File: src/rtl/sevenseg_pkg.sv
// Shared seven-segment definitions: active-low digit patterns, frame error codes,
// decoder state encoding and the decimal recombination helper.
package sevenseg_pkg;

  localparam logic [6:0] SEG_0 = 7'h40;
  localparam logic [6:0] SEG_1 = 7'h79;
  localparam logic [6:0] SEG_2 = 7'h24;
  localparam logic [6:0] SEG_3 = 7'h30;
  localparam logic [6:0] SEG_4 = 7'h19;
  localparam logic [6:0] SEG_5 = 7'h12;
  localparam logic [6:0] SEG_6 = 7'h02;
  localparam logic [6:0] SEG_7 = 7'h78;
  localparam logic [6:0] SEG_8 = 7'h00;
  localparam logic [6:0] SEG_9 = 7'h10;

  localparam logic [1:0] ERR_NONE     = 2'b00;
  localparam logic [1:0] ERR_ILLEGAL  = 2'b01;
  localparam logic [1:0] ERR_TENS_SEC = 2'b10;
  localparam logic [1:0] ERR_RESTART  = 2'b11;

  localparam logic [2:0] LAST_INDEX = 3'd5;

  typedef enum logic [1:0] {
    ST_IDLE    = 2'd0,
    ST_COLLECT = 2'd1,
    ST_CONVERT = 2'd2
  } state_e;

  // 10*tens + units using shifts; both digits are at most 9 so 7 bits never overflow.
  function automatic logic [6:0] times10_plus(input logic [3:0] tens, input logic [3:0] units);
    logic [6:0] t;
    t = {3'b000, tens};
    return (t << 3) + (t << 1) + {3'b000, units};
  endfunction

endpackage

File: src/rtl/sevenseg_digit_decode.sv
// Combinational decode of one active-low segment pattern to a BCD digit;
// the decimal point is ignored and unknown patterns are flagged illegal.
module sevenseg_digit_decode
  import sevenseg_pkg::*;
(
  input  logic [7:0] pattern,
  output logic [3:0] digit,
  output logic       legal
);

  logic unused_dp;
  assign unused_dp = pattern[7];

  // Pattern lookup
  always_comb begin
    digit = 4'd0;
    legal = 1'b1;
    case (pattern[6:0])
      SEG_0:   digit = 4'd0;
      SEG_1:   digit = 4'd1;
      SEG_2:   digit = 4'd2;
      SEG_3:   digit = 4'd3;
      SEG_4:   digit = 4'd4;
      SEG_5:   digit = 4'd5;
      SEG_6:   digit = 4'd6;
      SEG_7:   digit = 4'd7;
      SEG_8:   digit = 4'd8;
      SEG_9:   digit = 4'd9;
      default: begin
        digit = 4'd0;
        legal = 1'b0;
      end
    endcase
  end

endmodule

File: src/rtl/sevenseg_frame_decoder.sv
// Reassembles a six-beat seven-segment frame into binary minutes, seconds and
// hundredths, reporting illegal patterns, bad tens-of-seconds and restarted frames.
module sevenseg_frame_decoder
  import sevenseg_pkg::*;
(
  input  logic       clk,
  input  logic       reset_n,
  input  logic [7:0] seg_data,
  input  logic       seg_valid,
  input  logic       seg_sof,
  output logic       seg_ready,
  output logic [6:0] stopwatch_unit_mins,
  output logic [5:0] stopwatch_unit_secs,
  output logic [6:0] stopwatch_unit_decs,
  output logic       frame_valid,
  output logic       frame_error,
  output logic [1:0] err_code
);

  state_e          state_q, state_d;
  logic [2:0]      idx_q, idx_d;
  logic [5:0][3:0] digits_q, digits_d;
  logic            illegal_q, illegal_d;
  logic            abort_q, abort_d;
  logic            seg_ready_q, seg_ready_d;
  logic [6:0]      mins_q, mins_d;
  logic [5:0]      secs_q, secs_d;
  logic [6:0]      decs_q, decs_d;
  logic            frame_valid_q, frame_valid_d;
  logic            frame_error_q, frame_error_d;
  logic [1:0]      err_code_q, err_code_d;

  logic [3:0]      dec_digit_s;
  logic            dec_legal_s;
  logic            beat_s;

  sevenseg_digit_decode u_digit_decode (
    .pattern (seg_data),
    .digit   (dec_digit_s),
    .legal   (dec_legal_s)
  );

  assign beat_s = seg_valid && seg_ready_q;

  // Next-state, digit capture, conversion and output-register computation
  always_comb begin
    state_d       = state_q;
    idx_d         = idx_q;
    digits_d      = digits_q;
    illegal_d     = illegal_q;
    abort_d       = 1'b0;
    mins_d        = mins_q;
    secs_d        = secs_q;
    decs_d        = decs_q;
    frame_valid_d = 1'b0;
    frame_error_d = 1'b0;
    err_code_d    = err_code_q;

    // A restart seen last cycle reports now; it can never coincide with CONVERT.
    if (abort_q) begin
      frame_error_d = 1'b1;
      err_code_d    = ERR_RESTART;
    end else begin
      frame_error_d = 1'b0;
    end

    case (state_q)
      ST_IDLE: begin
        if (beat_s && seg_sof) begin
          digits_d[0] = dec_digit_s;
          idx_d       = 3'd1;
          illegal_d   = ~dec_legal_s;
          state_d     = ST_COLLECT;
        end else begin
          state_d = ST_IDLE;
        end
      end

      ST_COLLECT: begin
        if (beat_s) begin
          if (seg_sof) begin
            abort_d     = 1'b1;
            digits_d[0] = dec_digit_s;
            idx_d       = 3'd1;
            illegal_d   = ~dec_legal_s;
          end else begin
            digits_d[idx_q] = dec_digit_s;
            illegal_d       = illegal_q | ~dec_legal_s;
            if (idx_q == LAST_INDEX) begin
              idx_d   = 3'd0;
              state_d = ST_CONVERT;
            end else begin
              idx_d = idx_q + 3'd1;
            end
          end
        end else begin
          state_d = ST_COLLECT;
        end
      end

      ST_CONVERT: begin
        state_d   = ST_IDLE;
        illegal_d = 1'b0;
        if (illegal_q) begin
          frame_error_d = 1'b1;
          err_code_d    = ERR_ILLEGAL;
        end else if (digits_q[2] > 4'd5) begin
          frame_error_d = 1'b1;
          err_code_d    = ERR_TENS_SEC;
        end else begin
          frame_valid_d = 1'b1;
          mins_d        = times10_plus(digits_q[0], digits_q[1]);
          secs_d        = 6'(times10_plus(digits_q[2], digits_q[3]));
          decs_d        = times10_plus(digits_q[4], digits_q[5]);
        end
      end

      default: begin
        state_d   = ST_IDLE;
        idx_d     = 3'd0;
        illegal_d = 1'b0;
      end
    endcase

    seg_ready_d = (state_d != ST_CONVERT);
  end

  // State and output registers
  always_ff @(posedge clk or negedge reset_n) begin
    if (!reset_n) begin
      state_q       <= ST_IDLE;
      idx_q         <= 3'd0;
      digits_q      <= '0;
      illegal_q     <= 1'b0;
      abort_q       <= 1'b0;
      seg_ready_q   <= 1'b1;
      mins_q        <= 7'd0;
      secs_q        <= 6'd0;
      decs_q        <= 7'd0;
      frame_valid_q <= 1'b0;
      frame_error_q <= 1'b0;
      err_code_q    <= ERR_NONE;
    end else begin
      state_q       <= state_d;
      idx_q         <= idx_d;
      digits_q      <= digits_d;
      illegal_q     <= illegal_d;
      abort_q       <= abort_d;
      seg_ready_q   <= seg_ready_d;
      mins_q        <= mins_d;
      secs_q        <= secs_d;
      decs_q        <= decs_d;
      frame_valid_q <= frame_valid_d;
      frame_error_q <= frame_error_d;
      err_code_q    <= err_code_d;
    end
  end

  assign seg_ready           = seg_ready_q;
  assign stopwatch_unit_mins = mins_q;
  assign stopwatch_unit_secs = secs_q;
  assign stopwatch_unit_decs = decs_q;
  assign frame_valid         = frame_valid_q;
  assign frame_error         = frame_error_q;
  assign err_code            = err_code_q;

endmodule
File: config.mk
export PLATFORM = asap7
export DESIGN_NAME = sevenseg_frame_decoder
export DESIGN_NICKNAME = d
export VERILOG_FILES = /design/src/rtl/sevenseg_pkg.sv /design/src/rtl/sevenseg_digit_decode.sv /design/src/rtl/sevenseg_frame_decoder.sv
export SDC_FILE = /design/constraint.sdc
export NUM_CORES = 1
export LEC_CHECK = 0
export ABC_AREA = 0
export BUFFER_PORTS_ARGS = -buffer_cell BUFx2_ASAP7_75t_R
export CAP_MARGIN = 10
export CORE_MARGIN = 1
export CORE_UTILIZATION = 54
export CORNER = BC
export DETAILED_ROUTE_END_ITERATION = 10
export PLACE_DENSITY = 0.84
export SETUP_SLACK_MARGIN = 20.0
export SKIP_CTS_REPAIR_TIMING = 1
export SYNTH_ARGS = -nofsm -noshare
export SYNTH_HDL_FRONTEND = slang
export SYNTH_HIERARCHICAL = 1
export SYNTH_MINIMUM_KEEP_SIZE = 0
export SYNTH_SLANG_ARGS = --single-unit
File: constraint.sdc
# times in ps, capacitances in fF
create_clock -name clk -period 265 [get_ports clk]
set_input_delay 39.75 -clock clk [delete_from_list [all_inputs] [get_ports clk]]
set_output_delay 39.75 -clock clk [all_outputs]
set_load 2 [all_outputs]
Word-level counts from Yosys, hierarchy flattened
Index checks and enable logic that the tools add are counted.
W data, S select, Z words.
{ "classes": {"n_reduce_logical": 12, "n_eq_ne": 15, "magnitude_cmp": 3, "n_bitwise": 6, "n_addsub": 7, "mux": 37} }
{ "ops": {"columns": ["operator", "count"], "rows": [
  ["$pmux W4 S9", 1],
  ["$bwmux W24", 1],
  ["$eq A7 B5 Y1 const B", 3],
  ["$eq A7 B7 Y1 const B", 3],
  ["$mux W4", 4],
  ["$mux W1", 15],
  ["$add A7 B4 Y7", 2],
  ["$add A7 B5 Y7", 2],
  ["$eq A7 B6 Y1 const B", 2],
  ["$mux W2", 7],
  ["$demux W4 S3", 1],
  ["$mux W3", 4],
  ["$reduce_and A3 Y1", 4],
  ["$reduce_or A10 Y1", 1],
  ["$pmux W3 S3", 1],
  ["$pmux W4 S2", 1],
  ["$eq A7 B2 Y1 const B", 1],
  ["$logic_not A7 Y1", 1],
  ["$add A6 B4 Y6", 1],
  ["$add A6 B5 Y6", 1],
  ["$ne A2 B2 Y1 const B", 3],
  ["$not A1 Y1", 5],
  ["$gt A4 B3 Y1 const B", 1],
  ["$lt A3 B4 Y1 const B", 1],
  ["other kinds (12)", 14]
]} }
{ "totals": {"word_cells": 97, "inputBits": 12, "output_inout_bits": 25, "register_bits": 56} }

Depth between registers and ports, before layout
Gate-level depths: netlist of run 1.
{ "depth": {"ltp_word": 8, "mapped_depth": 10, "ltp_nobuf": 9} }

Modules after synthesis
Netlist of run 1, hierarchy kept.
{ "by_module_without_submodules": {"columns": ["mod", "area_each_um2", "seq_area_each_um2", "instances", "cells_per_inst"], "rows": [
  ["sevenseg_frame_decoder", 44.600, 21.228, 1, 303],
  ["sevenseg_digit_decode", 2.449, 0.000, 1, 28]
]} }

Least setup slack after synthesis of run 1
OpenSTA, ideal clock, no wires.
{ "synth_timing": {"path_type": "register -> register", "start": "register digits_q[2] (netlist bit)", "end": "register mins_q[5] (netlist: stopwatch_unit_mins[5])", "path_stages_with_launch": 9, "synth_period_minus_slack_ps": 276.5, "t_arrival_ps": 271.1, "setup_time_ps": 5.5, "t_required_ps": 259.5, "n_path_buf": 0, "setup_slack_ps": -11.5, "cell_sequence": "DFFASRHQNx1 -> FAx1 -> FAx1 -> INVx1 -> FAx1 -> XNOR2x2 -> OR3x1 -> AND3x1 -> AO21x1"} }
{ "synth_between": {"elab_chain_len": 2} }
{ "synth_rtl": {"columns": ["element", "line_no", "text"], "rows": [
  ["from (decl)", "sevenseg_frame_decoder.sv:22", "logic [5:0][3:0] digits_q, digits_d;"],
  ["from (signal assigned)", "sevenseg_frame_decoder.sv:146", "digits_q <= digits_d;"],
  ["$add A7 B5 Y7", "sevenseg_pkg.sv:33", "return (t << 3) + (t << 1) + {3'b000, units};"],
  ["$add A7 B4 Y7", "sevenseg_pkg.sv:33", null],
  ["to (signal assigned)", "sevenseg_frame_decoder.sv:150", "mins_q <= mins_d;"],
  ["to (decl)", "sevenseg_frame_decoder.sv:26", "logic [6:0] mins_q, mins_d;"]
]} }
Every way passes these cells.
A chain may end at the register's enable or synchronous reset.

Final worst setup path of run 1
{ "layout_timing": {"start": "register digits_q[0] (netlist bit)", "end": "register mins_q[5] (netlist: stopwatch_unit_mins[5])"} }
The elaborated chain is that of the path after synthesis.

==> results of run 1 <==
## worst paths after layout
kind                                               end  cells past startpoint                   start
max in group asynchronous       stopwatch_unit_decs[0]                      2                 reset_n
min in group clk                               abort_q                      2                 seg_sof
worst max-delay path            stopwatch_unit_mins[5]                      8             digits_q[0]
worst min register to register  stopwatch_unit_mins[6]                      1  stopwatch_unit_mins[6]
worst max register to register  stopwatch_unit_mins[5]                      8             digits_q[0]
worst min-delay path                      digits_q[18]                      1                 reset_n
## synth_stat cells (2+ instances only)
cell,instances,area [um^2]
BUFx2,6,0.437
OA211x2,2,0.233
INVx3,2,0.146
AND4x1,16,1.63
AND3x1,11,0.962
AND2x4,2,0.292
OAI21x1,8,0.933
AND5x1,2,0.233
INVx2,2,0.117
XOR2x2,3,0.481
NOR2x1,10,0.875
AO221x1,3,0.437
OR4x1,14,1.43
AOI22x1,2,0.292
OR3x1,10,0.875
XNOR2x2,5,0.802
DFFASRHQNx1,56,21.2
NAND2x1,15,1.31
AO21x1,24,2.10
AO21x2,4,0.408
BUFx6f,2,0.292
BUFx3,2,0.175
AND2x2,10,0.875
MAJx2,2,0.262
OA21x2,29,2.96
INVx1,64,2.80
FAx1,9,1.84
## critical path, cell delays in order, from the launching register on
cell and delay, ps:
DFFASRHQNx1 55, FAx1 61, FAx1 27, INVx1 17
FAx1 21, XNOR2x2 28, OR3x1 13, AND3x1 17
AO21x1 12
## routing by layer
metal | wire length, um | track usage, % | vias to the layer above | share of wire (%)
M7 | 0 | 0 | - | 0
M6 | 0 | 0 | 0 | 0
M5 | 18 | 2.13 | 0 | 2.3
M4 | 79 | 2.06 | 19 | 10
M3 | 408 | 16.4 | 165 | 53
M2 | 261 | 17.0 | 1734 | 34
M1 | - | - | 1229 | -
## through the flow
step,utilization (%),power (mW)
detailed placement,62.9,0.588
finish,64.6,0.763
CTS,64.0,0.757
global placement,62.9,0.584
global route,64.6,0.785
floorplan,-,0.555
## layout make-up
type | count | share of cell area (%)
Inverter | 69 | 5.75
Tie cell | 56 | 4.45
Clock buffer | 7 | 1.40
Multi-Input combinational cell | 193 | 38.7
Tap cell | 68 | 3.60
Sequential cell | 56 | 38.5
Timing Repair Buffer | 52 | 7.33
Clock inverter | 1 | 0.185
## power breakdown
group          switching [mW]  internal, mW  total (mW)
registers              0.0479         0.285       0.333
logic                   0.134         0.122       0.256
clock network           0.102        0.0726       0.175
total                   0.284         0.479       0.763
## logic make-up (layout without fill, tap and decap cells)
logic type,count (synthesis),count (layout),share of synthesized area [%]
fa+ha+maj,11,11,4.46
other cells,1,56,0.0930
simple gates,97,97,20.6
flops,56,56,45.1
xor+xnor,8,8,2.73
compound gates,77,77,17.5
buf+inv,81,129,9.45
## sequential cells by signal (all words and copies together), names as in the netlist, 2 cells and up
signal / cells
digits_q: 24
err_code: 2
idx_q: 3
state_q: 2
stopwatch_unit_decs: 7
stopwatch_unit_mins: 7
stopwatch_unit_secs: 6
==> metrics.md, run 1 <==
| Metric | Value |
|---|---|
| Synth Instances | 331 |
| Non-Filler Instances | 502 |
| Status | completed |
| Worst setup SP type | flop |
| Fin crit period | 264 ps |
| Post-Syn Area per Cell | 0.142 um^2 |
| GR Util All Layers | 7.71% |
| TritonCTS buffer count | 5 |
| Most frequent cells in the layout | INVx1 (64), DFFASRHQNx1 (56), TIEHIx1 (56), BUFx2 (40), OA21x2 (29) |
| Die W | 11.3 um |
| Max_slew headroom | 58.1% |
| CP Max Fanout | 3 |
| Initial Util | 55.2% |
| # rows | 34 |
| 1st-pass router iterations | 3 |
| Final Setup Violations | 0 |
| Crit path arrival time | 295 ps |
| Dpl cells | 488 |
| Dpl hpwl | 592 um |
| Place WS | -0.693 ps |
| Worst setup margin | 1.01 ps |
| Root Driver | BUFx2 |
| Most common cell after layout, fill and taps aside | INVx1 |
| Multi-input gate area | 21.3 um^2 |
| Number of global-route vias before repair | 2931 |
| Setup crit end kind | flop |
| I/O Buffers | 35 |
| Max frequency | 3.79 GHz |
| Routability Congestion | 0.551 |
| CTS tree | done |
| Diode count | 0 |
| DRT iter0 DRCs | 83 |
| CTS Sinks | 56 |
| Max cap viols | 0 |
| # DRC | 0 |
| Clock Skew | 4.75 ps |
| Synth Flop Type | DFFASRHQNx1 |
| R2R setup slack | 1 ps |
| Max Slew Vio Count | 0 |
| Synth Warn # | 33 |
| H-tree Lvls | 2 |
| Power Density | 13900 nW/um^2 |
| Unrepaired setup endpoints after global routing | yes |
| Area after DPL | 53.7 um^2 |
| GRT Residual Overflow | 0 |
| Critical Path RT | 296 ps |
| Peak VDD IR | 4000 uV |
| Critical path class | flop to flop |
| Final nets | 454 |
| Share of layout cells above drive strength 1 | 29.7% |
| # fillers | 448 |
| FF/Latch Area | 21.2 um^2 |
| Drt via density | 6.27 |
| CTS clk-pin slew, worst paths | 36 ps |
| Sequential fraction of the synthesis area | 45.1% |
| Worst slew pin tran | 134 ps |
| Antenna viol nets, final | 0 |
| Core area | 85.3 um^2 |
| Die area | 128 um^2 |
| Hold WS | 12.3 ps |
| Mapped Area | 47.1 um^2 |
| Clk buf depth | 2 |
| Share of async-settable or async-resettable flops after synthesis | 100% |
| Io pins | 37 |
| Setup TNS | 0 ps |
| Leak Pwr | 29.9 nW |
| Distinct cell type count after synthesis | 43 |
| Die H | 11.3 um |
| Final WL | 768 um |
| First-pass GRT wire length | 1290 um |
| Final Cycle Share | 99.6% |
| #FFs+latches synth | 56 |
| Routed length per instance | 1.53 um |
| Hold Path Class | primary input to async pin |
| Synth-to-Final Area Change | 17.0% |
| Routed via count | 3147 |
| Worst-skew pair later-pin latency | 44 ps |
| Finished Cell Area | 55.1 um^2 |
| Fin. Hold Viols | 0 |
| Largest net degree at the start of global routing | 41 |
(Power assumes the default switching activity.)
==> run 2: changes to the inputs <==
--- a/config.mk
+++ b/config.mk
@@ -12,11 +12,9 @@
 export CORE_UTILIZATION = 54
 export CORNER = BC
 export DETAILED_ROUTE_END_ITERATION = 10
-export PLACE_DENSITY = 0.84
+export PLACE_DENSITY = 0.83
 export SETUP_SLACK_MARGIN = 20.0
 export SKIP_CTS_REPAIR_TIMING = 1
 export SYNTH_ARGS = -nofsm -noshare
 export SYNTH_HDL_FRONTEND = slang
-export SYNTH_HIERARCHICAL = 1
-export SYNTH_MINIMUM_KEEP_SIZE = 0
 export SYNTH_SLANG_ARGS = --single-unit
==> run 2 against run 1 <==
Die area up 4.1%. Synthesized cell count up 2.4%. Worst setup slack better by 12 ps. Fmax up 4.8%. Largest power group is now combinational logic. Highest routed layer unchanged.
==> metrics.md, run 2 <==
| Metric | Value |
|---|---|
| Drt via density | 6.52 (+4.0%) |
| Top cells by count, synth | INVx1 (59), DFFASRHQNx1 (56), OA21x2 (24) |
| Finished Cell Area | 56.5 um^2 (+2.7%) |
| Share of async-settable or async-resettable flops after synthesis | 100% (unchanged) |
| Clk buf depth | 2 (unchanged) |
| 1st-pass router iterations | 4 (+1) |
| Routability Congestion | 0.528 (-4.2%) |
| CTS clk-pin slew, worst paths | 36 ps (about the same) |
| Setup crit end kind | flop |
| Worst path max stage delay | 55 ps (-7 ps) |
| CTS Sinks | 56 (unchanged) |
| Most frequent cells in the layout | INVx1 (56), DFFASRHQNx1 (56), TIEHIx1 (56), BUFx2 (41), OA21x2 (24) |
| #FFs+latches synth | 56 (unchanged) |
| Largest reg by FF count | digits_q |
| Distinct cell type count after synthesis | 46 (+7.0%) |
| GRT Residual Overflow | 0 (unchanged) |
| Die H | 11.6 um (+2.0%) |
| Peak VDD IR | 5200 uV (+30%) |
| CTS tree | done |
| Initial Util | 55.0% (-0.20 points) |
| Die W | 11.6 um (+2.0%) |
| Critical Path RT | 295 ps (about the same) |
| Number of global-route vias before repair | 3011 (+2.7%) |
| Worst-skew pair later-pin latency | 44 ps (about the same) |
| RR Startpoint | digits_q[16] |
| Worst path cell trace | INVx2 -> FAx1 -> NOR2x1 -> INVx2 -> FAx1 -> XNOR2x2 -> XNOR2x2 -> NAND2x1 -> OA21x2 |
| Critical path class | flop to flop |
| Worst setup margin | 13.2 ps (+12.2 ps) |
| Worst slew pin tran | 94.8 ps (-39.4 ps) |
| Leak Pwr | 28.9 nW (-3.3%) |
| Post-Syn Area per Cell | 0.146 um^2 (+2.5%) |
| Max_slew headroom | 70.4% (+12 points) |
| Power Density | 20000 nW/um^2 (+45%) |
| Status | completed |
| Final WL | 827 um (+7.7%) |
| Synth Warn # | 1 (-97%) |
| Synth-to-Final Area Change | 14.5% |
| Synth Instances | 339 (+2.4%) |
| Worst setup SP type | flop |
| TritonCTS buffer count | 5 (unchanged) |
| Die area | 134 um^2 (+4.1%) |
| Routed length per instance | 1.64 um (+7.3%) |
| Core area | 89.8 um^2 (+5.3%) |
| First-pass GRT wire length | 1390 um (+8.4%) |
| # DRC | 0 (unchanged) |
| Final nets | 454 (unchanged) |
| Share of layout cells above drive strength 1 | 29.7% (unchanged) |
| Crit path arrival time | 282 ps (-13 ps) |
| Synth Flop Type | DFFASRHQNx1 |
| Sequential fraction of the synthesis area | 43.0% (-2.1 points) |
| Post-synth top area share | 43.0% (-2.1 points) |
| Reg2reg path depth | 9 (+1) |
| DRT iter0 DRCs | 32 (-61%) |
| Routed via count | 3285 (+4.4%) |
| Area after DPL | 55.4 um^2 (+3.2%) |
| GR Util All Layers | 7.75% (+0.047 points) |
| Unrepaired setup endpoints after global routing | yes |
| Max Slew Vio Count | 0 (unchanged) |
| Final Setup Violations | 0 (unchanged) |
| Root Driver | BUFx2 |
| Slowest CP cell | FAx1 |
| Diode count | 0 (unchanged) |
| Antenna viol nets, final | 0 (unchanged) |
| Dpl hpwl | 666 um (+12%) |
| Fin crit period | 252 ps (-12.2 ps) |
| R2R setup slack | 13 ps (+12 ps) |
| Max cap viols | 0 (unchanged) |
| Most common cell in the synthesized netlist | INVx1 |
| Fin. Hold Viols | 0 (unchanged) |
| Cell taking the most area after synthesis | DFFASRHQNx1 |
| Place WS | 5.59 ps (+6.28 ps) |
| Largest net degree at the start of global routing | 30 (-27%) |
| Io pins | 37 (unchanged) |
| # rows | 35 (+2.9%) |
| Largest register FFs | 24 (unchanged) |
| Mapped Area | 49.4 um^2 (+5.0%) |
| RR Endpoint | stopwatch_unit_decs[5] |
| Max frequency | 3.97 GHz (+4.8%) |
| Final Cycle Share | 95.0% (-4.6 points) |
| Non-Filler Instances | 504 (+0.40%) |
| Hold WS | 0.187 ps (-12.1 ps) |
| CP Max Fanout | 3 (unchanged) |
| Hold Path Class | primary input to async pin |
| H-tree Lvls | 2 (unchanged) |
| Clock Skew | 4.84 ps (+0.0971 ps) |
| Main area contributors after synthesis | DFFASRHQNx1 (43%), INVx1 (5.2%), OA21x2 (5.0%), FAx1 (3.7%), AO21x1 (3.4%) |
| Dpl cells | 491 (+0.61%) |
| Setup TNS | 0 ps (unchanged) |
| I/O Buffers | 35 (unchanged) |
[run 2: cell count changes in the layout (fill, tap and decap cells not counted), sizes merged, moves of 4 or more]
cell	previous run	this run
AND4	17	5
AOI21	1	12
INV	70	62
AO21	28	21
OR4	14	8
OA21	29	24
OR3	10	15
AND5	3	7
[run 2: worst max path at each step]
| stage | startpoint | end | slack (ps) | depth (start not counted) |
|---|---|---|---|---|
| after CTS | digits_q[16] | stopwatch_unit_decs[5] | -0.7 | 9 |
| after floorplan | digits_q[18] | stopwatch_unit_decs[5] | 0.003 | 9 |
| after global routing | digits_q[16] | stopwatch_unit_decs[5] | 5 | 9 |
| final | digits_q[16] | stopwatch_unit_decs[5] | 13 | 9 |
| after detailed placement | digits_q[16] | stopwatch_unit_decs[5] | 6 | 9 |
| after global placement | digits_q[16] | stopwatch_unit_decs[5] | 10 | 9 |
[run 2: cell type report]
| cell class | instances | area [um^2] |
|---|---|---|
| clock buffer | 7 | 0.612 |
| sequential | 56 | 21.2 |
| timing repair buffer | 49 | 3.78 |
| tap | 70 | 2.04 |
| multi-input combinational | 204 | 23.6 |
| clock inverter | 1 | 0.0875 |
| fill | 456 | 33.3 |
| inverter | 61 | 2.77 |
| tie | 56 | 2.45 |
[run 2: worst max-delay path: cells and delay by family (launching register included)]
family / cells / cell delay (ps)
AND/OR/NAND/NOR: 2 / 26
AO/OA/AOI/OAI: 1 / 18
adder cells (fa/ha/maj): 2 / 72
buffers and inverters: 2 / 19
XOR/XNOR: 2 / 50
flip-flops: 1 / 53
[run 2: cells by family after synthesis]
family,synth area share [%]
flip-flops,43.0
XOR/XNOR,2.95
AO/OA/AOI/OAI,20.4
other,0.0886
buffers and inverters,9.18
AND/OR/NAND/NOR,20.4
adder cells (fa/ha/maj),3.99
[run 2: per-layer routing]
metal / GRT usage [%] / vias up / routed length [um]
M6: 0 / 0 / 0
M3: 16.6 / 178 / 432
M4: 2.02 / 16 / 76
M5: 1.39 / 0 / 11
M2: 17.8 / 1843 / 306
M7: 0 / - / 0
M1: - / 1248 / -
[run 2: metrics by stage]
stage               util, %  power, mW
finish                 63.0       1.13
global route           63.0       1.17
CTS                    62.5       1.11
detailed placement     61.7      0.967
global placement       61.7      0.954
floorplan                 -      0.900
[run 2: power breakdown]
part	internal (mW)	switching (mW)	leakage, nW
clock network	0.0505	0.0991	0.478
logic	0.307	0.280	22.3
registers	0.321	0.0753	6.14
